[src/rtl/cla_seq_pkg.sv]
// Shared definitions for the multi-word CLA add/subtract sequencer.
// Holds the adder slice width, the largest supported word count and
// the sequencer state encoding.
package cla_seq_pkg;

  localparam int WORD_W    = 16;
  localparam int MAX_WORDS = 16;

  typedef enum logic [1:0] {
    IDLE = 2'd0,
    RUN  = 2'd1,
    DONE = 2'd2
  } state_e;

endpackage

[src/rtl/cla_seq_ctrl_cla16.sv]
// CLA_16bits: the shared 16-bit carry-lookahead adder.
// Four 4-bit lookahead groups, with group carries resolved by a
// second lookahead level, so no carry ripples between bits or groups.
module CLA_16bits
  import cla_seq_pkg::*;
(
  input  logic [WORD_W-1:0] a_i,
  input  logic [WORD_W-1:0] b_i,
  input  logic              cin_i,
  output logic [WORD_W-1:0] sum_o,
  output logic              cout_o
);

  logic [WORD_W-1:0] gen;
  logic [WORD_W-1:0] prop;
  logic [WORD_W-1:0] bitCarry;
  logic [3:0]        grpG;
  logic [3:0]        grpP;
  logic [4:0]        grpC;

  // Bit generate/propagate, group terms, group carries, then bit carries and sum
  always_comb begin
    gen      = a_i & b_i;
    prop     = a_i ^ b_i;
    grpG     = '0;
    grpP     = '0;
    grpC     = '0;
    bitCarry = '0;

    for (int g = 0; g < 4; g++) begin
      grpG[g] = gen[4*g+3]
              | (prop[4*g+3] & gen[4*g+2])
              | (prop[4*g+3] & prop[4*g+2] & gen[4*g+1])
              | (prop[4*g+3] & prop[4*g+2] & prop[4*g+1] & gen[4*g]);
      grpP[g] = &prop[4*g +: 4];
    end

    grpC[0] = cin_i;
    grpC[1] = grpG[0] | (grpP[0] & cin_i);
    grpC[2] = grpG[1] | (grpP[1] & grpG[0]) | (grpP[1] & grpP[0] & cin_i);
    grpC[3] = grpG[2] | (grpP[2] & grpG[1]) | (grpP[2] & grpP[1] & grpG[0])
            | (grpP[2] & grpP[1] & grpP[0] & cin_i);
    grpC[4] = grpG[3] | (grpP[3] & grpG[2]) | (grpP[3] & grpP[2] & grpG[1])
            | (grpP[3] & grpP[2] & grpP[1] & grpG[0])
            | (grpP[3] & grpP[2] & grpP[1] & grpP[0] & cin_i);

    for (int g = 0; g < 4; g++) begin
      bitCarry[4*g]   = grpC[g];
      bitCarry[4*g+1] = gen[4*g] | (prop[4*g] & grpC[g]);
      bitCarry[4*g+2] = gen[4*g+1] | (prop[4*g+1] & gen[4*g])
                      | (prop[4*g+1] & prop[4*g] & grpC[g]);
      bitCarry[4*g+3] = gen[4*g+2] | (prop[4*g+2] & gen[4*g+1])
                      | (prop[4*g+2] & prop[4*g+1] & gen[4*g])
                      | (prop[4*g+2] & prop[4*g+1] & prop[4*g] & grpC[g]);
    end

    sum_o  = prop ^ bitCarry;
    cout_o = grpC[4];
  end

endmodule

[src/rtl/cla_seq_ctrl.sv]
// cla_seq_ctrl: multi-word add/subtract sequencer around one CLA_16bits.
// One 16-bit slice is summed per clock, least significant word first,
// with the slice carry chained through a register. Subtraction is done
// as A + ~B + 1. Result, carry and signed overflow are offered over an
// output valid/ready handshake and held until taken.
// Optional feature macro: CLA_SEQ_ZERO_FLAG_EN adds a 'zero' output that
// is set when every result slice of the operation was zero.
module cla_seq_ctrl
  import cla_seq_pkg::*;
#(
  parameter int WORDS = 4
) (
  input  logic                    clk,
  input  logic                    rst_n,
  input  logic                    in_valid,
  output logic                    in_ready,
  input  logic [WORD_W*WORDS-1:0] op_a,
  input  logic [WORD_W*WORDS-1:0] op_b,
  input  logic                    op_sub,
  output logic                    out_valid,
  input  logic                    out_ready,
  output logic [WORD_W*WORDS-1:0] result,
  output logic                    carry_out,
  output logic                    overflow
`ifdef CLA_SEQ_ZERO_FLAG_EN
  ,
  output logic                    zero
`endif
);

  localparam int DATA_W = WORD_W * WORDS;
  localparam int IDX_W  = (WORDS > 1) ? $clog2(WORDS) : 1;
  localparam logic [IDX_W-1:0] LAST_IDX = IDX_W'(WORDS - 1);

  state_e            state_q;
  logic [DATA_W-1:0] opA_q;
  logic [DATA_W-1:0] opB_q;
  logic              carry_q;
  logic [IDX_W-1:0]  idx_q;
  logic [DATA_W-1:0] result_q;
  logic              carryOut_q;
  logic              overflow_q;
  logic              inReady_q;
  logic              outValid_q;

  logic [WORD_W-1:0] sliceA_d;
  logic [WORD_W-1:0] sliceB_d;
  logic [WORD_W-1:0] sliceSum_d;
  logic              carry_d;
  logic              overflow_d;

  assign sliceA_d = opA_q[idx_q*WORD_W +: WORD_W];
  assign sliceB_d = opB_q[idx_q*WORD_W +: WORD_W];

  CLA_16bits uAdder (
    .a_i    (sliceA_d),
    .b_i    (sliceB_d),
    .cin_i  (carry_q),
    .sum_o  (sliceSum_d),
    .cout_o (carry_d)
  );

  // Carry into the sign bit is recovered from a^b^s, then compared with carry out
  assign overflow_d = sliceA_d[WORD_W-1] ^ sliceB_d[WORD_W-1]
                    ^ sliceSum_d[WORD_W-1] ^ carry_d;

  // Sequencer FSM: accept, step one slice per cycle, then hold the result until taken
  always_ff @(posedge clk or negedge rst_n) begin
    if (!rst_n) begin
      state_q    <= IDLE;
      opA_q      <= '0;
      opB_q      <= '0;
      carry_q    <= 1'b0;
      idx_q      <= '0;
      result_q   <= '0;
      carryOut_q <= 1'b0;
      overflow_q <= 1'b0;
      inReady_q  <= 1'b1;
      outValid_q <= 1'b0;
    end else begin
      case (state_q)
        IDLE: begin
          if (in_valid && inReady_q) begin
            opA_q     <= op_a;
            opB_q     <= op_sub ? ~op_b : op_b;
            carry_q   <= op_sub;
            idx_q     <= '0;
            inReady_q <= 1'b0;
            state_q   <= RUN;
          end
        end
        RUN: begin
          result_q[idx_q*WORD_W +: WORD_W] <= sliceSum_d;
          carry_q <= carry_d;
          if (idx_q == LAST_IDX) begin
            carryOut_q <= carry_d;
            overflow_q <= overflow_d;
            outValid_q <= 1'b1;
            state_q    <= DONE;
          end else begin
            idx_q <= idx_q + 1'b1;
          end
        end
        DONE: begin
          if (out_ready) begin
            outValid_q <= 1'b0;
            inReady_q  <= 1'b1;
            state_q    <= IDLE;
          end
        end
        default: begin
          outValid_q <= 1'b0;
          inReady_q  <= 1'b1;
          state_q    <= IDLE;
        end
      endcase
    end
  end

`ifdef CLA_SEQ_ZERO_FLAG_EN
  logic zero_q;

  // Running AND of "slice is zero", primed on accept and frozen outside RUN
  always_ff @(posedge clk or negedge rst_n) begin
    if (!rst_n) begin
      zero_q <= 1'b0;
    end else if (state_q == IDLE && in_valid && inReady_q) begin
      zero_q <= 1'b1;
    end else if (state_q == RUN) begin
      zero_q <= zero_q & (sliceSum_d == '0);
    end
  end

  assign zero = zero_q;
`endif

  assign in_ready  = inReady_q;
  assign out_valid = outValid_q;
  assign result    = result_q;
  assign carry_out = carryOut_q;
  assign overflow  = overflow_q;

endmodule

[config.mk]
export PLATFORM = ihp-sg13g2
export DESIGN_NAME = cla_seq_ctrl
export DESIGN_NICKNAME = d
export VERILOG_FILES = /design/src/rtl/cla_seq_pkg.sv /design/src/rtl/cla_seq_ctrl_cla16.sv /design/src/rtl/cla_seq_ctrl.sv
export SDC_FILE = /design/constraint.sdc
export NUM_CORES = 1
export LEC_CHECK = 0
export BUFFER_PORTS_ARGS = -buffer_cell sg13g2_buf_4
export CORE_MARGIN = 20
export CORE_UTILIZATION = 35
export DETAILED_ROUTE_END_ITERATION = 6
export PLACE_DENSITY_LB_ADDON = 0.12
export SKIP_CTS_REPAIR_TIMING = 1
export SYNTH_ARGS = -nofsm -noshare
export SYNTH_HDL_FRONTEND = slang
export SYNTH_HIERARCHICAL = 1
export SYNTH_SLANG_ARGS = --single-unit
[constraint.sdc]
create_clock -name clk -period 3.5 [get_ports clk]
set_input_delay 0.7 -clock clk [delete_from_list [all_inputs] [get_ports clk]]
set_output_delay 0.7 -clock clk [all_outputs]
set_load 0.05 [all_outputs]
[ihp-sg13g2_excerpts/config.mk]
# Some lines of ihp-sg13g2/config.mk
# A value set with ?= is a default, which the design's own settings replace.
export DONT_USE_CELLS += \
sg13g2_lgcp_1 \
sg13g2_sighold \
sg13g2_slgcp_1 \
sg13g2_dfrbp_2
export IO_PLACER_V ?= Metal2
export IO_PLACER_H ?= Metal3
export CORE_MARGIN ?= 17.5
export PLACE_DENSITY ?= 0.65
export MIN_ROUTING_LAYER    ?= Metal2
export MAX_ROUTING_LAYER    ?= Metal5
[ihp-sg13g2_excerpts/tech.lef]
# Some lines of ihp-sg13g2/lef/sg13g2_tech.lef
LAYER Metal2
  TYPE ROUTING ;
  DIRECTION VERTICAL ;
  PITCH 0.48 ;
  WIDTH 0.20 ;
END Metal2
LAYER Metal3
  TYPE ROUTING ;
  DIRECTION HORIZONTAL ;
  PITCH 0.42 ;
  WIDTH 0.20 ;
END Metal3
LAYER Metal4
  TYPE ROUTING ;
  DIRECTION VERTICAL ;
  PITCH 0.48 ;
  WIDTH 0.20 ;
END Metal4
LAYER Metal5
  TYPE ROUTING ;
  DIRECTION HORIZONTAL ;
  PITCH 0.42 ;
  WIDTH 0.20 ;
END Metal5
# Some lines of ihp-sg13g2/lef/sg13g2_stdcell.lef
SITE CoreSite
  CLASS CORE ;
  SIZE 0.48 BY 3.78 ;
END CoreSite
[ihp-sg13g2_excerpts/setRC.tcl]
# Some lines of ihp-sg13g2/setRC.tcl
# kohm/um and pF/um, for estimates until the routed wires are extracted.
set_layer_rc -layer Metal2 -resistance 2.53519E-03 -capacitance 1.69121E-04
set_layer_rc -layer Metal3 -resistance 1.54329E-03 -capacitance 1.82832E-04
set_layer_rc -layer Metal4 -resistance 6.31424E-04 -capacitance 1.66454E-04
set_layer_rc -layer Metal5 -resistance 6.84051E-04 -capacitance 8.57431E-05
set_wire_rc -signal -resistance 2.07259E-03 -capacitance 1.73072E-04
set_wire_rc -clock -resistance 2.48603E-03 -capacitance 1.44812E-04
[ihp-sg13g2_excerpts/cells.lib]
/* Excerpt of the cell library that the flow read, with its values unchanged. Cells: for some kinds
   of gate, the type with the most instances after synthesis of the first run. Some cells of the
   worst setup path after synthesis of the first run are included. Delay tables are given for some
   arcs of that path, cut to the rows and columns near its slews and loads. Where several tables fit
   an arc's edges, the slowest sets its delay; tables that set no delay on this path are left out.
   Further tables are examples, with their first few index points only. Other cells, attributes and
   tables are omitted. */
/* ihp-sg13g2/lib/sg13g2_stdcell_typ_1p20V_25C.lib */
library (sg13g2_stdcell_typ_1p20V_25C) {
  delay_model : table_lookup;
  capacitive_load_unit (1,pf);
  leakage_power_unit : "1pW";
  time_unit : "1ns";
  voltage_unit : "1V";
  input_threshold_pct_fall : 50;
  input_threshold_pct_rise : 50;
  nom_temperature : 25;
  nom_voltage : 1.2;
  output_threshold_pct_fall : 50;
  output_threshold_pct_rise : 50;
  slew_lower_threshold_pct_fall : 20;
  slew_lower_threshold_pct_rise : 20;
  slew_upper_threshold_pct_fall : 80;
  slew_upper_threshold_pct_rise : 80;
  operating_conditions (sg13g2_stdcell_typ_1p20V_25C) {
    process : 1;
    temperature : 25;
    voltage : 1.2;
  }
  lu_table_template (TIMING_DELAY_7x7ds1) {
    variable_1 : input_net_transition;
    variable_2 : total_output_net_capacitance;
  }
  power_lut_template (passive_POWER_7x1ds1) {
    variable_1 : input_transition_time;
  }
  cell (sg13g2_a221oi_1) {
    area : 14.5152;
    pin (Y) {
      direction : "output";
      function : "!((A1*A2)+(B1*B2)+C1)";
      timing () {
        related_pin : "B2";
        timing_sense : negative_unate;
        timing_type : combinational;
        when : "(A1 * !A2 * B1 * !C1)";
        cell_fall (TIMING_DELAY_7x7ds1) {
          index_1 ("0.0186, 0.0966");
          index_2 ("0.001, 0.0234, 0.039");
          values ( \
            "0.0498867, 0.144557, 0.208951", \
            "0.0800068, 0.18212, 0.247017" \
          );
        }
      }
    }
    pin (A1) {
      direction : "input";
      capacitance : 0.00296655;
      rise_capacitance : 0.00294125;
      fall_capacitance : 0.00299185;
    }
    pin (A2) {
      direction : "input";
      capacitance : 0.00300247;
      rise_capacitance : 0.00305076;
      fall_capacitance : 0.00295419;
    }
    pin (B1) {
      direction : "input";
      capacitance : 0.00292453;
      rise_capacitance : 0.00291621;
      fall_capacitance : 0.00293285;
    }
    pin (B2) {
      direction : "input";
      capacitance : 0.00302059;
      rise_capacitance : 0.00308525;
      fall_capacitance : 0.00295594;
    }
    pin (C1) {
      direction : "input";
      capacitance : 0.0028559;
      rise_capacitance : 0.00293337;
      fall_capacitance : 0.00277843;
    }
  }
  cell (sg13g2_buf_8) {
    area : 23.5872;
    pin (X) {
      direction : "output";
      function : "A";
      timing () {
        related_pin : "A";
        timing_sense : positive_unate;
        timing_type : combinational;
        cell_rise (TIMING_DELAY_7x7ds1) {
          index_1 ("0.0186, 0.0966");
          index_2 ("0.001, 0.1872");
          values ( \
            "0.0558704, 0.128711", \
            "0.0936785, 0.167695" \
          );
        }
      }
    }
    pin (A) {
      direction : "input";
      capacitance : 0.00856578;
      rise_capacitance : 0.00870885;
      fall_capacitance : 0.00842272;
    }
  }
  cell (sg13g2_dfrbpq_1) {
    area : 48.9888;
    cell_leakage_power : 510.516;
    pin (Q) {
      direction : "output";
      function : "IQ";
      timing () {
        related_pin : "CLK";
        timing_sense : non_unate;
        timing_type : rising_edge;
        cell_rise (TIMING_DELAY_7x7ds1) {
          index_1 ("0.0186, 0.0966");
          index_2 ("0.001, 0.0234, 0.039");
          values ( \
            "0.156312, 0.221556, 0.264872", \
            "0.193883, 0.259702, 0.303134" \
          );
        }
      }
    }
    pin (CLK) {
      direction : "input";
      capacitance : 0.00276968;
      rise_capacitance : 0.00296935;
      fall_capacitance : 0.00253673;
      internal_power () {
        rise_power (passive_POWER_7x1ds1) {
          index_1 ("0.0186, 0.0966");
          values ( \
            "0.0110468, 0.0106605" \
          );
        }
      }
    }
    pin (D) {
      direction : "input";
      capacitance : 0.00141962;
      rise_capacitance : 0.00140953;
      fall_capacitance : 0.00142972;
    }
    pin (RESET_B) {
      direction : "input";
      capacitance : 0.00508666;
      rise_capacitance : 0.00509659;
      fall_capacitance : 0.00507838;
    }
    ff (IQ,IQN) {
      clear : "RESET_B'";
      clocked_on : "CLK";
      next_state : "D";
    }
  }
  cell (sg13g2_mux2_1) {
    area : 18.144;
    cell_leakage_power : 246.339;
    pin (X) {
      direction : "output";
      function : "(!S*A0)+(S*A1)";
    }
    pin (A0) {
      direction : "input";
      capacitance : 0.00278055;
      rise_capacitance : 0.00282301;
      fall_capacitance : 0.00273808;
    }
    pin (A1) {
      direction : "input";
      capacitance : 0.00288461;
      rise_capacitance : 0.0029269;
      fall_capacitance : 0.00284232;
    }
    pin (S) {
      direction : "input";
      capacitance : 0.00505031;
      rise_capacitance : 0.00509659;
      fall_capacitance : 0.00500403;
    }
  }
  cell (sg13g2_mux4_1) {
    area : 38.1024;
    pin (X) {
      direction : "output";
      function : "(A0*(!S0*!S1))+(A1*(S0*!S1))+(A2*(!S0*S1))+(A3*(S0*S1))";
      timing () {
        related_pin : "S0";
        timing_sense : negative_unate;
        timing_type : combinational;
        when : "(A2 * !A3 * S1)";
        cell_fall (TIMING_DELAY_7x7ds1) {
          index_1 ("0.0966, 0.174, 0.3294, 0.6408");
          index_2 ("0.001, 0.0234");
          values ( \
            "0.234428, 0.315231", \
            "0.259685, 0.3404", \
            "0.296848, 0.377372", \
            "0.352369, 0.433161" \
          );
        }
      }
    }
    pin (A0) {
      direction : "input";
      capacitance : 0.0027824;
      rise_capacitance : 0.00282588;
      fall_capacitance : 0.00273892;
    }
    pin (A1) {
      direction : "input";
      capacitance : 0.00275974;
      rise_capacitance : 0.00280055;
      fall_capacitance : 0.00271894;
    }
    pin (A2) {
      direction : "input";
      capacitance : 0.00278105;
      rise_capacitance : 0.0028228;
      fall_capacitance : 0.0027393;
    }
    pin (A3) {
      direction : "input";
      capacitance : 0.00284281;
      rise_capacitance : 0.00288339;
      fall_capacitance : 0.00280222;
    }
    pin (S0) {
      direction : "input";
      capacitance : 0.00824878;
      rise_capacitance : 0.00983066;
      fall_capacitance : 0.0066669;
    }
    pin (S1) {
      direction : "input";
      capacitance : 0.00501805;
      rise_capacitance : 0.0050733;
      fall_capacitance : 0.0049628;
    }
  }
  cell (sg13g2_nand2_1) {
    area : 7.2576;
    cell_leakage_power : 81.2456;
    pin (Y) {
      direction : "output";
      function : "!(A*B)";
    }
    pin (A) {
      direction : "input";
      capacitance : 0.00288593;
      rise_capacitance : 0.00292764;
      fall_capacitance : 0.00284422;
    }
    pin (B) {
      direction : "input";
      capacitance : 0.00297812;
      rise_capacitance : 0.00309603;
      fall_capacitance : 0.0028602;
    }
  }
  cell (sg13g2_o21ai_1) {
    area : 9.072;
    cell_leakage_power : 126.64;
    pin (Y) {
      direction : "output";
      function : "!((A1+A2)*B1)";
    }
    pin (A1) {
      direction : "input";
      capacitance : 0.00337155;
      rise_capacitance : 0.00346418;
      fall_capacitance : 0.00327892;
    }
    pin (A2) {
      direction : "input";
      capacitance : 0.0033406;
      rise_capacitance : 0.00352754;
      fall_capacitance : 0.00315366;
    }
    pin (B1) {
      direction : "input";
      capacitance : 0.00320963;
      rise_capacitance : 0.00329962;
      fall_capacitance : 0.00311964;
    }
  }
  cell (sg13g2_xnor2_1) {
    area : 14.5152;
    cell_leakage_power : 194.767;
    pin (Y) {
      direction : "output";
      function : "!(A^B)";
      timing () {
        related_pin : "A";
        timing_sense : positive_unate;
        timing_type : combinational;
        when : "B";
        cell_rise (TIMING_DELAY_7x7ds1) {
          index_1 ("0.0186, 0.0966, 0.174");
          index_2 ("0.001, 0.0234");
          values ( \
            "0.0729248, 0.140903", \
            "0.10391, 0.172873", \
            "0.125105, 0.195179" \
          );
        }
      }
      timing () {
        related_pin : "A";
        timing_sense : non_unate;
        timing_type : combinational;
        cell_rise (TIMING_DELAY_7x7ds1) {
          index_1 ("0.0186, 0.0966, 0.174");
          index_2 ("0.001, 0.0234");
          values ( \
            "0.0543961, 0.186415", \
            "0.0819378, 0.218583", \
            "0.0990472, 0.246367" \
          );
        }
      }
    }
    pin (A) {
      direction : "input";
      capacitance : 0.00562179;
      rise_capacitance : 0.00565498;
      fall_capacitance : 0.0055886;
    }
    pin (B) {
      direction : "input";
      capacitance : 0.00508831;
      rise_capacitance : 0.00510961;
      fall_capacitance : 0.00506701;
    }
  }
}
======== Word-level counts from Yosys, hierarchy flattened ========
Index checks and enable logic that the tools add are counted.
operators by class
  add/sub/neg operators ................... 2
  equal/unequal tests ..................... 7
  shift operators ......................... 4
  muxes and demuxes ....................... 17
  bitwise logic cells ..................... 127
  reduce and logical (&&, ||, !) cells .... 14
operator list
  kind                        count
  $shiftx A64 B7 Y16          2
  $and A1 B1 Y1               72
  $bwmux W64                  1
  $mux W64                    1
  $not A64 Y64                1
  $shift A16 B34 Y64 const A  1
  $shiftx A16 B34 Y64         1
  $or A1 B1 Y1                46
  $neg A6 Y34                 1
  $xor A16 B16 Y16            2
  $and A16 B16 Y16            1
  $reduce_and A4 Y1           4
  $reduce_and A3 Y1           4
  $mux W2                     5
  $ne A2 B2 Y1 const B        4
  $pmux W1 S3                 2
  $pmux W2 S3                 1
  $reduce_and A2 Y1           3
  $mux W1                     5
  $eq A2 B2 Y1 const B        2
  $pmux W2 S2                 1
  $xor A1 B1 Y1               3
  $add A2 B1 Y2 const B       1
  $eq A2 B1 Y1 const B        1
  other kinds (5)             6
storage, ports and cells
  register bits ........................... 201
  bits of input ports ..................... 133
  output and inout port bits .............. 68
  logic and storage cells ................. 181

======== Longest topological paths before layout ========
Gate-level depths: netlist of the first run.
  word-level depth ........................ 15
  depth in mapped cells ................... 16
  mapped depth without buffers ............ 13

======== Hierarchy ========
Netlist of the first run, hierarchy kept.
by module, submodules not included
  module        times used  cells each  area an instance (µm²)  seq. area each (µm²)
  cla_seq_ctrl  1           638         16491.0                 9846.7
  CLA_16bits    1           131         1366.1                  0.0

======== Least setup slack after synthesis of the first run ========
Ideal clock, no wire load.
  path type ............................... reg-to-reg
  from .................................... register idx_q[0]
  to ...................................... register overflow_q (netlist: overflow)
  setup time .............................. 0.123 ns
  data arrival time ....................... 2.438 ns
  data required time ...................... 3.377 ns
  path slack .............................. 0.939 ns
  stages on the path, launching flop included .. 16
  buffers on the path ..................... 2
  clock period less this slack ............ 2.561 ns
  cells stage by stage .................... dfrbpq_1 buf_8 buf_2 mux4_1 o21ai_1 a21o_1 a221oi_1 a221oi_1 a21o_1 nand3_1 nand3_1 xnor2_1 xnor2_1 xnor2_1 xnor2_1 a21oi_1
between the ends
  elaborated cells between the ends (all ways) .. 73
  classes of those cells .................. eq/ne: 1; shift: 2; bitwise: 65; reduce/logical: 5
RTL lines
  what                           RTL line                  text
  start, declared                cla_seq_ctrl.sv:39        logic [IDX_W-1:0] idx_q;
  start signal, assigned         cla_seq_ctrl.sv:101       idx_q <= idx_q + 1'b1;
  $shiftx A64 B7 Y16 *           cla_seq_ctrl.sv:53        assign sliceB_d = opB_q[idx_q*WORD_W +: WORD_W];
  named net sliceB_d[0]          cla_seq_ctrl.sv:47        logic [WORD_W-1:0] sliceB_d;
  $and A16 B16 Y16               cla_seq_ctrl_cla16.sv:23  gen = a_i & b_i;
  $and A1 B1 Y1                  cla_seq_ctrl_cla16.sv:34  | (prop[4*g+3] & prop[4*g+2] & prop[4*g+1] & gen[4*g]);
  $or A1 B1 Y1                   cla_seq_ctrl_cla16.sv:34
  $and A1 B1 Y1                  cla_seq_ctrl_cla16.sv:41  grpC[3] = grpG[2] | (grpP[2] & grpG[1]) | (grpP[2] & grpP[1] & grpG[0])
  $or A1 B1 Y1                   cla_seq_ctrl_cla16.sv:41
  $or A1 B1 Y1 *                 cla_seq_ctrl_cla16.sv:42  | (grpP[2] & grpP[1] & grpP[0] & cin_i);
  $and A1 B1 Y1 *                cla_seq_ctrl_cla16.sv:54  | (prop[4*g+2] & prop[4*g+1] & prop[4*g] & grpC[g]);
  $or A1 B1 Y1 *                 cla_seq_ctrl_cla16.sv:54
  $xor A16 B16 Y16 *             cla_seq_ctrl_cla16.sv:57  sum_o = prop ^ bitCarry;
  named net sliceSum_d[15]       cla_seq_ctrl.sv:48        logic [WORD_W-1:0] sliceSum_d;
  $xor A1 B1 Y1 * (2 in series)  cla_seq_ctrl.sv:65        ^ sliceSum_d[WORD_W-1] ^ carry_d;
  end signal, assigned           cla_seq_ctrl.sv:97        overflow_q <= overflow_d;
  end, declared                  cla_seq_ctrl.sv:42        logic overflow_q;
The timed path passes the listed nets; every way through them passes the cells marked *.
A chain may end at the register's enable or synchronous reset.

======== Final worst setup path of the first run ========
  from .................................... register idx_q[0]
  to ...................................... register overflow_q (netlist: overflow)
between the ends
  elaborated cells between the ends (all ways) .. 73
  classes of those cells .................. eq/ne: 1; shift: 2; bitwise: 65; reduce/logical: 5
RTL lines
  what                                                  RTL line
  $shiftx A64 B7 Y16 *                                  cla_seq_ctrl.sv:53
  named net sliceB_d[8]                                 cla_seq_ctrl.sv:47
  $xor A16 B16 Y16 or $and A16 B16 Y16 (tied branches)  cla_seq_ctrl_cla16.sv:24, cla_seq_ctrl_cla16.sv:23
  $reduce_and A4 Y1 or $and A1 B1 Y1 (tied branches)    cla_seq_ctrl_cla16.sv:35, cla_seq_ctrl_cla16.sv:34
  $and A1 B1 Y1, or another cell as far along           cla_seq_ctrl_cla16.sv:41
  $or A1 B1 Y1, or another cell as far along            cla_seq_ctrl_cla16.sv:41
  $or A1 B1 Y1 or $and A1 B1 Y1 (tied branches)         cla_seq_ctrl_cla16.sv:41, cla_seq_ctrl_cla16.sv:42
  $or A1 B1 Y1 *                                        cla_seq_ctrl_cla16.sv:42
  $and A1 B1 Y1 *                                       cla_seq_ctrl_cla16.sv:54
  $or A1 B1 Y1 *                                        cla_seq_ctrl_cla16.sv:54
  $xor A16 B16 Y16 *                                    cla_seq_ctrl_cla16.sv:57
  named net sliceSum_d[15]                              cla_seq_ctrl.sv:48
  $xor A1 B1 Y1 * (2 in series)                         cla_seq_ctrl.sv:65
Marks and branches as above.

======== Cells and area after synthesis of the first run, for the excerpt's cell types ========
cells by type
  cell                           count  total area (µm²)
  dfrbpq_1                       201    9846.7
  mux2_1                         129    2340.6
  xnor2_1                        92     1335.4
  o21ai_1                        84     762.0
  nand2_1                        77     558.8
  mux4_1                         32     1219.3
  buf_8                          12     283.0
  a221oi_1                       5      72.6
  types not in the excerpt (23)  137    1438.6
  total                          769    17857.1

======== Cell delays on the worst setup path before layout of the first run ========
Ideal clock, no wire load.
start of the path
  path type ............................... reg-to-reg
  clock arrival at the launching flip-flop .. 0.0000 ns
arc by arc
  cell      timing arc  edge in and out  slew at the input (ns)  fanout  load capacitance (pF)  cell delay (ns)  arrival at the output (ns)
  dfrbpq_1  CLK -> Q    rise -> rise     0.0000                  2       0.0185                 0.1983           0.1983
  buf_8     A -> X      rise -> rise     0.0845                  10      0.0451                 0.1053           0.3036
  buf_2     A -> X      rise -> rise     0.0383                  10      0.0983                 0.2080           0.5116
  mux4_1    S0 -> X     rise -> fall     0.2082                  5       0.0177                 0.3280           0.8396
  o21ai_1   A1 -> Y     fall -> rise     0.0852                  2       0.0057                 0.1248           0.9643
  a21o_1    A1 -> X     rise -> rise     0.0981                  2       0.0066                 0.1349           1.0992
  a221oi_1  B2 -> Y     rise -> fall     0.0436                  4       0.0144                 0.1177           1.2170
  a221oi_1  A1 -> Y     fall -> rise     0.1295                  4       0.0150                 0.2709           1.4879
  a21o_1    A1 -> X     rise -> rise     0.2534                  5       0.0149                 0.2063           1.6942
  nand3_1   A -> Y      rise -> fall     0.0778                  2       0.0058                 0.0945           1.7887
  nand3_1   B -> Y      fall -> rise     0.1021                  1       0.0056                 0.0749           1.8636
  xnor2_1   A -> Y      rise -> rise     0.0555                  5       0.0172                 0.1642           2.0278
  xnor2_1   A -> Y      rise -> rise     0.1729                  1       0.0051                 0.1377           2.1655
  xnor2_1   B -> Y      rise -> rise     0.0870                  1       0.0051                 0.1089           2.2744
  xnor2_1   B -> Y      rise -> rise     0.0822                  1       0.0031                 0.1007           2.3751
  a21oi_1   A2 -> Y     rise -> fall     0.0661                  1       0.0014                 0.0632           2.4382
end of the path
  data arrival time ....................... 2.4382 ns
  data required time ...................... 3.3769 ns
  path slack .............................. 0.9387 ns

==> results of run 1 <==
## cell usage in the layout (no fill, tap or decap), drive strengths merged, types with 3 or more instances in the layout
cell type  instances
nor2              21
nand3b             5
buf              328
mux4              32
dfrbpq           201
or2                3
mux2             129
a22oi              7
inv               14
xnor2             92
a21oi             12
and2               4
nand2             77
o21ai             84
a21o               6
nand3              6
a221oi             5
xor2               7
nor2b              5
nor3               5
## synth_stat cells, types with 6 or more instances
cell type,count,area [µm²]
a21o_1,6,76.20
a21oi_1,12,108.9
a22oi_1,7,75.94
buf_2,13,117.9
buf_4,17,246.8
buf_8,12,283.0
dfrbpq_1,201,9847
inv_1,13,70.76
mux2_1,129,2341
mux4_1,32,1219
nand2_1,77,558.8
nand3_1,6,54.43
nor2_1,19,137.9
o21ai_1,84,762.0
xnor2_1,92,1335
xor2_1,7,101.6
## layout make-up
class / instances / area (µm²)
fill: 2897 / 28200
sequential: 201 / 9847
multi-input combinational: 506 / 7165
timing repair buffer: 294 / 3596
clock buffer: 34 / 1433
inverter: 13 / 70.76
clock inverter: 1 / 5.443
## state kept, by name, indices dropped and copies added, names as in the netlist
name,flops
opA_q,64
opB_q,64
result,64
idx_q,2
state_q,2
carry_out,1
carry_q,1
in_ready,1
out_valid,1
overflow,1
## logic make-up (layout without fill, tap and decap cells)
| family | count (synthesis) | in the layout | share of synthesized area |
|---|---|---|---|
| AOI/OAI and AO/OA | 114 | 114 | 0.06136 |
| xor gates and xnor gates | 99 | 99 | 0.08047 |
| buffers and inverters | 62 | 342 | 0.04735 |
| DFF | 201 | 201 | 0.5514 |
| muxes | 161 | 161 | 0.1994 |
| and+or+nand+nor | 132 | 132 | 0.06005 |
## path summary, 6_finish.rpt
| check | endpoint | startpoint | cells past startpoint | slack, ns |
|---|---|---|---|---|
| max in group asynchronous | opA_q[44] | rst_n | 5 | 1.93 |
| min in group asynchronous | opB_q[11] | rst_n | 2 | 0.77 |
| worst max-delay path | overflow | idx_q[0] | 15 | 0.47 |
| worst max register to register | overflow | idx_q[0] | 15 | 0.47 |
| worst min register to register | opB_q[52] | opB_q[52] | 2 | 0.28 |
| worst min-delay path | opB_q[52] | opB_q[52] | 2 | 0.28 |
## metrics by stage
| step | cell area [µm²] | setup WS, ns | util |
|---|---|---|---|
| after global routing | 22120 | 0.1854 | 0.4396 |
| after detailed placement | 20680 | 0.4331 | 0.4110 |
| final | 22120 | 0.4670 | 0.4396 |
| after global placement | 20680 | 0.5580 | 0.4110 |
| after CTS | 22120 | 0.4196 | 0.4396 |
| after floorplan | 17860 | 0.9387 | - |
## worst reg2reg max path, stage delays in order (launching register included)
cell and delay, ns:
dfrbpq_1 0.27, buf_2 0.26, buf_2 0.26, mux4_1 0.37, a21o_1 0.14, a221oi_1 0.15, nor2_1 0.09, a221oi_1 0.23
a21o_1 0.24, nand3_1 0.12, nand3_1 0.08, xnor2_1 0.24, xnor2_1 0.16, xnor2_1 0.12, xnor2_1 0.11, a21oi_1 0.07
## per-layer routing
metal,wire length (µm),track usage,up-vias
Metal1,-,-,3447
Metal3,19200,0.1288,12
Metal5,0,0,-
Metal2,19240,0.1620,3049
Metal4,102,0.0007381,0
==> out/results.txt, run 1 <==
Initial antenna violation count -> 0
Hold Crit Class -> flip-flop to flip-flop
Share of post-route cells with drive strength above 1 -> 0.2336
CP most frequent cell -> xnor2_1
First-pass DRT Iterations -> 4
CTS Buf Count -> 31
First-pass GRT wire length -> 57340 µm
Clock root buffer -> buf_8
Worst Skew -> 0.01253 ns
Die X -> 265.9 µm
Data required, critical path -> 3.67 ns
# port buffers -> 200
Worst-Margin Slew -> 0.6362 ns
Synthesized area per cell -> 23.22 µm²
Syn Nets -> 902
Core region area -> 0.05031 mm²
Max Clk Rate -> 0.3297 GHz
Post-DP HPWL -> 31670 µm
CTS tree -> done
Nets -> 1180
Post-Route WL -> 38540 µm
Setup CP Type -> flip-flop to flip-flop
Via count -> 6508
Clk sinks -> 201
Routed Antenna Nets -> 0
Crit path time final -> 3.033 ns
Vias/cell -> 6.204
Via count of the first global-routing pass -> 7581
Post-synthesis sequential area ratio -> 0.5514
GR Overflow Total -> 0
WP buf/inv -> 2
DRC violations left -> 0
DR WL/cell -> 36.74 µm
Final Cycle Share -> 0.8666
Critical path cell sequence -> buf_2, buf_2, mux4_1, a21o_1, a221oi_1, nor2_1, a221oi_1, a21o_1, nand3_1, nand3_1, xnor2_1, xnor2_1, xnor2_1, xnor2_1, a21oi_1
WHS -> 0.2806 ns
CP endpoint kind -> flip-flop
Critical path peak fanout -> 8
RSZ-0062 raised after global routing -> false
Io pins -> 201
Placer Congestion -> 0.5271
Max-fanout violation count -> 0
Relative slew slack -> 0.7463
CP delay by family, top -> compound AO/OA/AOI/OAI gates
Mapped Area -> 0.01786 mm²
Worst EP arrival -> 3.21 ns
Clk slew on worst S/H paths -> 0.03 ns
Final setup TNS -> 0 ns
CP peak stage delay -> 0.37 ns
Synth unique cells -> 31
Primary FF master, synth -> dfrbpq_1
GRT Total Usage -> 0.07215
Largest net degree at the start of global routing -> 9
Die area -> 0.07069 mm²
Max Root-Sink Buffers -> 3
Die height -> 265.9 µm
TAP cells -> 0
Max_cap viols -> 0
Layout Cells excl Fill -> 1049
Flip-flop and latch count after synthesis -> 201
Standard-cell rows -> 59
Syn. warnings -> 4
Critical Path Start Type -> flip-flop
Final slew viol count -> 0
Syn-to-layout area delta -> 23.86%
Final setup viols -> 0
Syn Inst Count -> 769
Clock latency on the worst-skew pair -> 0.31 ns
Status -> finished, final reports clean
Initial Util -> 0.3549
Antenna diodes -> 0
Drt first-iter violations -> 222
Final hold vios -> 0
Placed Cells -> 1014
H-tree Lvls -> 2
Worst path slowest cell -> mux4_1
Power of run 1 is left out: the tool's default activity adds up to more than one toggle a clock period on the data nets, which glitch-free logic cannot reach.
==> run 2: changes to the inputs <==
--- a/config.mk
+++ b/config.mk
@@ -5,6 +5,7 @@
 export SDC_FILE = /design/constraint.sdc
 export NUM_CORES = 1
 export LEC_CHECK = 0
+export ABC_AREA = 1
 export BUFFER_PORTS_ARGS = -buffer_cell sg13g2_buf_4
 export CORE_MARGIN = 20
 export CORE_UTILIZATION = 35
==> run 2 against run 1 <==
  * Non-clock buffer count is 12 higher
  * Clock-buffer cell count stayed put
  * Via count is 11% higher
  * Final cell count is 16% higher
  * Utilization is 0.65 points higher
  * Highest routed layer unchanged
==> out/results.txt, run 2 <==
Syn Nets -> 1069 (+19%)
Synth top area share -> 0.5630 (+0.01160)
# port buffers -> 200 (unchanged)
Synthesized area per cell -> 18.69 µm² (-20%)
GR Overflow Total -> 0 (unchanged)
Routed Antenna Nets -> 0 (unchanged)
First-pass DRT Iterations -> 4 (unchanged)
Via count of the first global-routing pass -> 8073 (+6.5%)
Commonest non-fill, non-tap cell in the layout -> dfrbpq_1
Synth area leader -> dfrbpq_1
Max Root-Sink Buffers -> 3 (unchanged)
Io pins -> 201 (unchanged)
Leading cell types in the layout, fill and taps excluded -> dfrbpq_1 (201), buf_4 (200), nand2_1 (180), buf_1 (102), o21ai_1 (88)
Critical path peak fanout -> 8 (unchanged)
Global route hottest layer -> Metal2
Nets -> 1351 (+14%)
First-pass GRT wire length -> 60070 µm (+4.8%)
Setup CP Type -> flip-flop to flip-flop
Max_cap viols -> 0 (unchanged)
Placer Congestion -> 0.5409 (+2.6%)
Flip-flop and latch count after synthesis -> 201 (unchanged)
Clk sinks -> 201 (unchanged)
H-tree Lvls -> 2 (unchanged)
Max Clk Rate -> 0.3316 GHz (+0.56%)
Post-synthesis sequential area ratio -> 0.5630 (+0.01160)
Clk slew on worst S/H paths -> 0.03 ns (about the same)
RSZ-0062 raised after global routing -> false
Crit path time final -> 3.016 ns (-0.01693 ns)
Synth unique cells -> 28 (-9.7%)
Vias/cell -> 5.920 (-4.6%)
Primary FF master, synth -> dfrbpq_1
Metal2 track demand over resource -> 0.1783 (+0.01637)
Post-DP HPWL -> 33380 µm (+5.4%)
Die X -> 263.6 µm (-0.88%)
Worst Skew -> 0.003339 ns (-0.009191 ns)
Final Cycle Share -> 0.8617 (-0.004838)
Critical Path Start Type -> flip-flop
Synth area leaders -> dfrbpq_1 (56%), nand2_1 (7.5%), mux2_1 (6.6%)
CP peak stage delay -> 0.30 ns (-0.07 ns)
Most frequent cell after synthesis -> dfrbpq_1
Clock latency on the worst-skew pair -> 0.30 ns (about the same)
Worst path slowest cell -> dfrbpq_1
Final slew viol count -> 0 (unchanged)
Initial Util -> 0.3574 (+0.002512)
Final hold vios -> 0 (unchanged)
GR Layer Usage Metal3 -> 0.1329 (+0.004123)
TAP cells -> 0 (unchanged)
Syn. warnings -> 4 (unchanged)
Post-Route WL -> 40490 µm (+5.0%)
Syn Inst Count -> 936 (+22%)
Mapped Area -> 0.01749 mm² (-2.1%)
Clock root buffer -> buf_8
DRC violations left -> 0 (unchanged)
Data required, critical path -> 3.68 ns (about the same)
Syn-to-layout area delta -> 24.81%
Drt first-iter violations -> 280 (+26%)
Worst-Margin Slew -> 0.4275 ns (-0.2087 ns)
Antenna diodes -> 0 (unchanged)
Final setup TNS -> 0 ns (unchanged)
Relative slew slack -> 0.8295 (+0.08324)
DR WL/cell -> 33.18 µm (-9.7%)
Die height -> 263.6 µm (-0.88%)
Synth top cells by count -> dfrbpq_1 (201), nand2_1 (180), o21ai_1 (88)
GRT Total Usage -> 0.07672 (+0.004564)
CTS tree -> done
Initial antenna violation count -> 0 (unchanged)
Max-fanout violation count -> 0 (unchanged)
GR Layer Usage Metal4 -> 0 (-0.0007381)
Largest net degree at the start of global routing -> 9 (unchanged)
Standard-cell rows -> 58 (-1.7%)
Final setup viols -> 0 (unchanged)
CP endpoint kind -> flip-flop
Core region area -> 0.04893 mm² (-2.7%)
Share of post-route cells with drive strength above 1 -> 0.2352 (+0.001690)
Die area -> 0.06946 mm² (-1.7%)
Via count -> 7222 (+11%)
Hold Crit Class -> flip-flop to flip-flop
Worst EP arrival -> 3.20 ns (about the same)
CTS Buf Count -> 31 (unchanged)
Status -> finished, final reports clean
-- run 2: changes by cell type after synthesis, sizes merged, moves of 26 or more --
cell,change
nand2,+121
mux2,-65
nor2,+46
a21oi,+43
a22oi,+39
mux4,-32
inv,+26
-- run 2: worst paths after layout --
kind                              to      start  cells after the start  slack, ns
setup / recovery            overflow   idx_q[0]                     31       0.48
hold / removal             opB_q[44]  opB_q[44]                      2       0.29
setup reg to reg            overflow   idx_q[0]                     31       0.48
hold reg to reg            opB_q[44]  opB_q[44]                      2       0.29
max in group asynchronous  result[1]      rst_n                      5       2.02
min in group asynchronous  opA_q[46]      rst_n                      1       0.63
-- run 2: cell families after synthesis --
| logic type | after synthesis | share of synthesized area |
|---|---|---|
| simple gates | 301 | 0.1367 |
| compound gates | 189 | 0.1052 |
| buf+inv | 96 | 0.05810 |
| xor+xnor | 85 | 0.07055 |
| mux | 64 | 0.06640 |
| flops | 201 | 0.5630 |
-- run 2: layout make-up --
type,instances,area (µm²)
Clock buffer,34,1433
Sequential cell,201,9847
Fill cell,2890,27100
Multi-Input combinational cell,639,6628
Inverter,39,237.7
Timing Repair Buffer,306,3680
Clock inverter,1,5.443
-- run 2: through the flow --
stage / hold slack [ns] / worst slack (ns) / area [µm²] / util / instances
5_1_grt: 0.3046 / 0.08636 / 21830 / 0.4461 / 1220
4_1_cts: 0.2905 / 0.4577 / 21830 / 0.4461 / 1220
3_5_place_dp: 0.2818 / 0.4672 / 20390 / 0.4167 / 1185
3_3_place_gp: 0.2780 / 0.5774 / 20390 / 0.4167 / 1185
2_1_floorplan: 0.2654 / 1.034 / 17490 / - / 936
6_report: 0.2891 / 0.4839 / 21830 / 0.4461 / 1220
-- run 2: critical path, delay by kind of cell, from the launching register on --
kind	cells	cell delay, ns
flip-flops	1	0.30
AO/OA/AOI/OAI	2	0.21
XOR/XNOR	2	0.29
buffers and inverters	3	0.43
AND/OR/NAND/NOR	24	1.69
-- run 2: routing by layer --
layer   wire length (µm)  up-vias
Metal1                 -     3844
Metal2             20630     3323
Metal3             19450       55
Metal4               405        0
Metal5                 0        -
Power of run 2 is left out for the same reason.
==> run 3: changes to the inputs <==
--- a/config.mk
+++ b/config.mk
@@ -11,6 +11,7 @@
 export CORE_UTILIZATION = 35
 export DETAILED_ROUTE_END_ITERATION = 6
 export PLACE_DENSITY_LB_ADDON = 0.12
+export REMOVE_ABC_BUFFERS = 1
 export SKIP_CTS_REPAIR_TIMING = 1
 export SYNTH_ARGS = -nofsm -noshare
 export SYNTH_HDL_FRONTEND = slang
==> run 3 against run 2 <==
  * Via count about the same
  * Register-to-register slack improved by 0.02 ns
  * Utilization is essentially flat
  * Global-route usage is 0.30 points lower
==> out/results.txt, run 3 (same netlist as run 2, synthesis figures left out) <==
Status -> finished, final reports clean
First-pass DRT Iterations -> 4 (unchanged)
CP endpoint kind -> flip-flop
Max-fanout violation count -> 0 (unchanged)
Max_cap viols -> 0 (unchanged)
Via count of the first global-routing pass -> 8007 (-0.82%)
Io pins -> 201 (unchanged)
Hold Crit Class -> flip-flop to flip-flop
Die area -> 0.06946 mm² (unchanged)
# port buffers -> 200 (unchanged)
Worst EP arrival -> 3.18 ns (-0.02 ns)
Layout Cells excl Fill -> 1223 (+0.25%)
Initial antenna violation count -> 0 (unchanged)
CTS Buf Count -> 31 (unchanged)
Post-Route WL -> 38880 µm (-4.0%)
Critical Path Start Type -> flip-flop
WL Metal3 -> 18040 µm (-7.2%)
Metal4 Wirelength -> 513 µm (+27%)
Leading cell types in the layout, fill and taps excluded -> dfrbpq_1 (201), buf_4 (201), nand2_1 (180), buf_1 (108), o21ai_1 (88)
Length of routed wiring on Metal2 -> 20330 µm (-1.5%)
Core region area -> 0.04893 mm² (unchanged)
GR Overflow Total -> 0 (unchanged)
Worst-Margin Slew -> 0.4072 ns (-0.02024 ns)
Vias/cell -> 5.902 (-0.30%)
Post-DP HPWL -> 31960 µm (-4.3%)
Crit path time final -> 2.992 ns (-0.02369 ns)
TAP cells -> 0 (unchanged)
Final setup viols -> 0 (unchanged)
Final Cycle Share -> 0.8550 (-0.006767)
DR WL/cell -> 31.79 µm (-4.2%)
Data required, critical path -> 3.68 ns (about the same)
Nets -> 1354 (+0.22%)
Max Clk Rate -> 0.3342 GHz (+0.79%)
Max Root-Sink Buffers -> 3 (unchanged)
Routed Antenna Nets -> 0 (unchanged)
Via count -> 7218 (-0.055%)
DRC violations left -> 0 (unchanged)
Relative slew slack -> 0.8376 (+0.008072)
Clk sinks -> 201 (unchanged)
GRT Total Usage -> 0.07374 (-0.002983)
First-pass GRT wire length -> 58340 µm (-2.9%)
Drt first-iter violations -> 248 (-11%)
Largest net degree at the start of global routing -> 9 (unchanged)
RSZ-0062 raised after global routing -> false
Antenna diodes -> 0 (unchanged)
Share of post-route cells with drive strength above 1 -> 0.2322 (-0.003030)
Worst Skew -> 0.007099 ns (+0.003759 ns)
Clock latency on the worst-skew pair -> 0.30 ns (about the same)
CP peak stage delay -> 0.29 ns (about the same)
Setup CP Type -> flip-flop to flip-flop
CTS tree -> done
H-tree Lvls -> 2 (unchanged)
Placer Congestion -> 0.5176 (-4.3%)
Design Area, Final -> 0.02185 mm² (about the same)
Initial Util -> 0.3574 (unchanged)
Final slew viol count -> 0 (unchanged)
Clock root buffer -> buf_8
Syn-to-layout area delta -> 24.94% (about the same)
Die height -> 263.6 µm (unchanged)
Die X -> 263.6 µm (unchanged)
Worst path slowest cell -> dfrbpq_1
Clk slew on worst S/H paths -> 0.03 ns (about the same)
Placed inst area -> 0.02041 mm² (+0.11%)
Critical path peak fanout -> 8 (unchanged)
Standard-cell rows -> 58 (unchanged)
Fill cells -> 2888 (-0.069%)
Placed Cells -> 1188 (+0.25%)
Final hold vios -> 0 (unchanged)
==> run 3: cell type report <==
cell class / count / area [µm²] / share of cell area
Inverter: 39 / 237.7 / 0.01088
Sequential cell: 201 / 9847 / 0.4506
Timing Repair Buffer: 309 / 3701 / 0.1694
Clock inverter: 1 / 5.443 / 0.0002491
Multi-Input combinational cell: 639 / 6628 / 0.3033
Clock buffer: 34 / 1433 / 0.06559
==> run 3: worst paths after layout <==
check	start	endpoint	slack, ns	cells after the start
max	idx_q[0]	overflow	0.51	30
min	result[9]	result[9]	0.29	2
max reg2reg	idx_q[0]	overflow	0.51	30
min reg2reg	result[9]	result[9]	0.29	2
max in group asynchronous	rst_n	opA_q[54]	2.07	4
min in group asynchronous	rst_n	opA_q[18]	0.61	1
==> run 3: per-stage QoR <==
step / setup slack, ns / utilization / hold slack [ns] / TNS (ns)
after floorplan: -0.9379 / - / 0.2654 / -122.39
after global placement: 0.6296 / 0.4172 / 0.2806 / 0
after detailed placement: 0.5304 / 0.4172 / 0.2830 / 0
after CTS: 0.5368 / 0.4466 / 0.2917 / 0
after global routing: 0.1659 / 0.4466 / 0.3052 / 0
final: 0.5076 / 0.4466 / 0.2887 / 0
==> run 3: worst max-delay path, delay by kind of cell (launching register included) <==
family	cells	cell delay (ns)
and+or+nand+nor	25	1.86
xor gates and xnor gates	2	0.29
DFF	1	0.29
buffers and inverters	2	0.32
AOI/OAI and AO/OA	1	0.13
==> run 3: layer usage <==
layer / global-route usage / share of wire / vias up
Metal3: 0.1236 / 0.46 / 68
Metal4: 0.0001879 / 0.013 / 0
Metal5: 0 / 0 / -
Metal2: 0.1765 / 0.52 / 3300
Metal1: - / - / 3850
Power of run 3 is left out for the same reason.
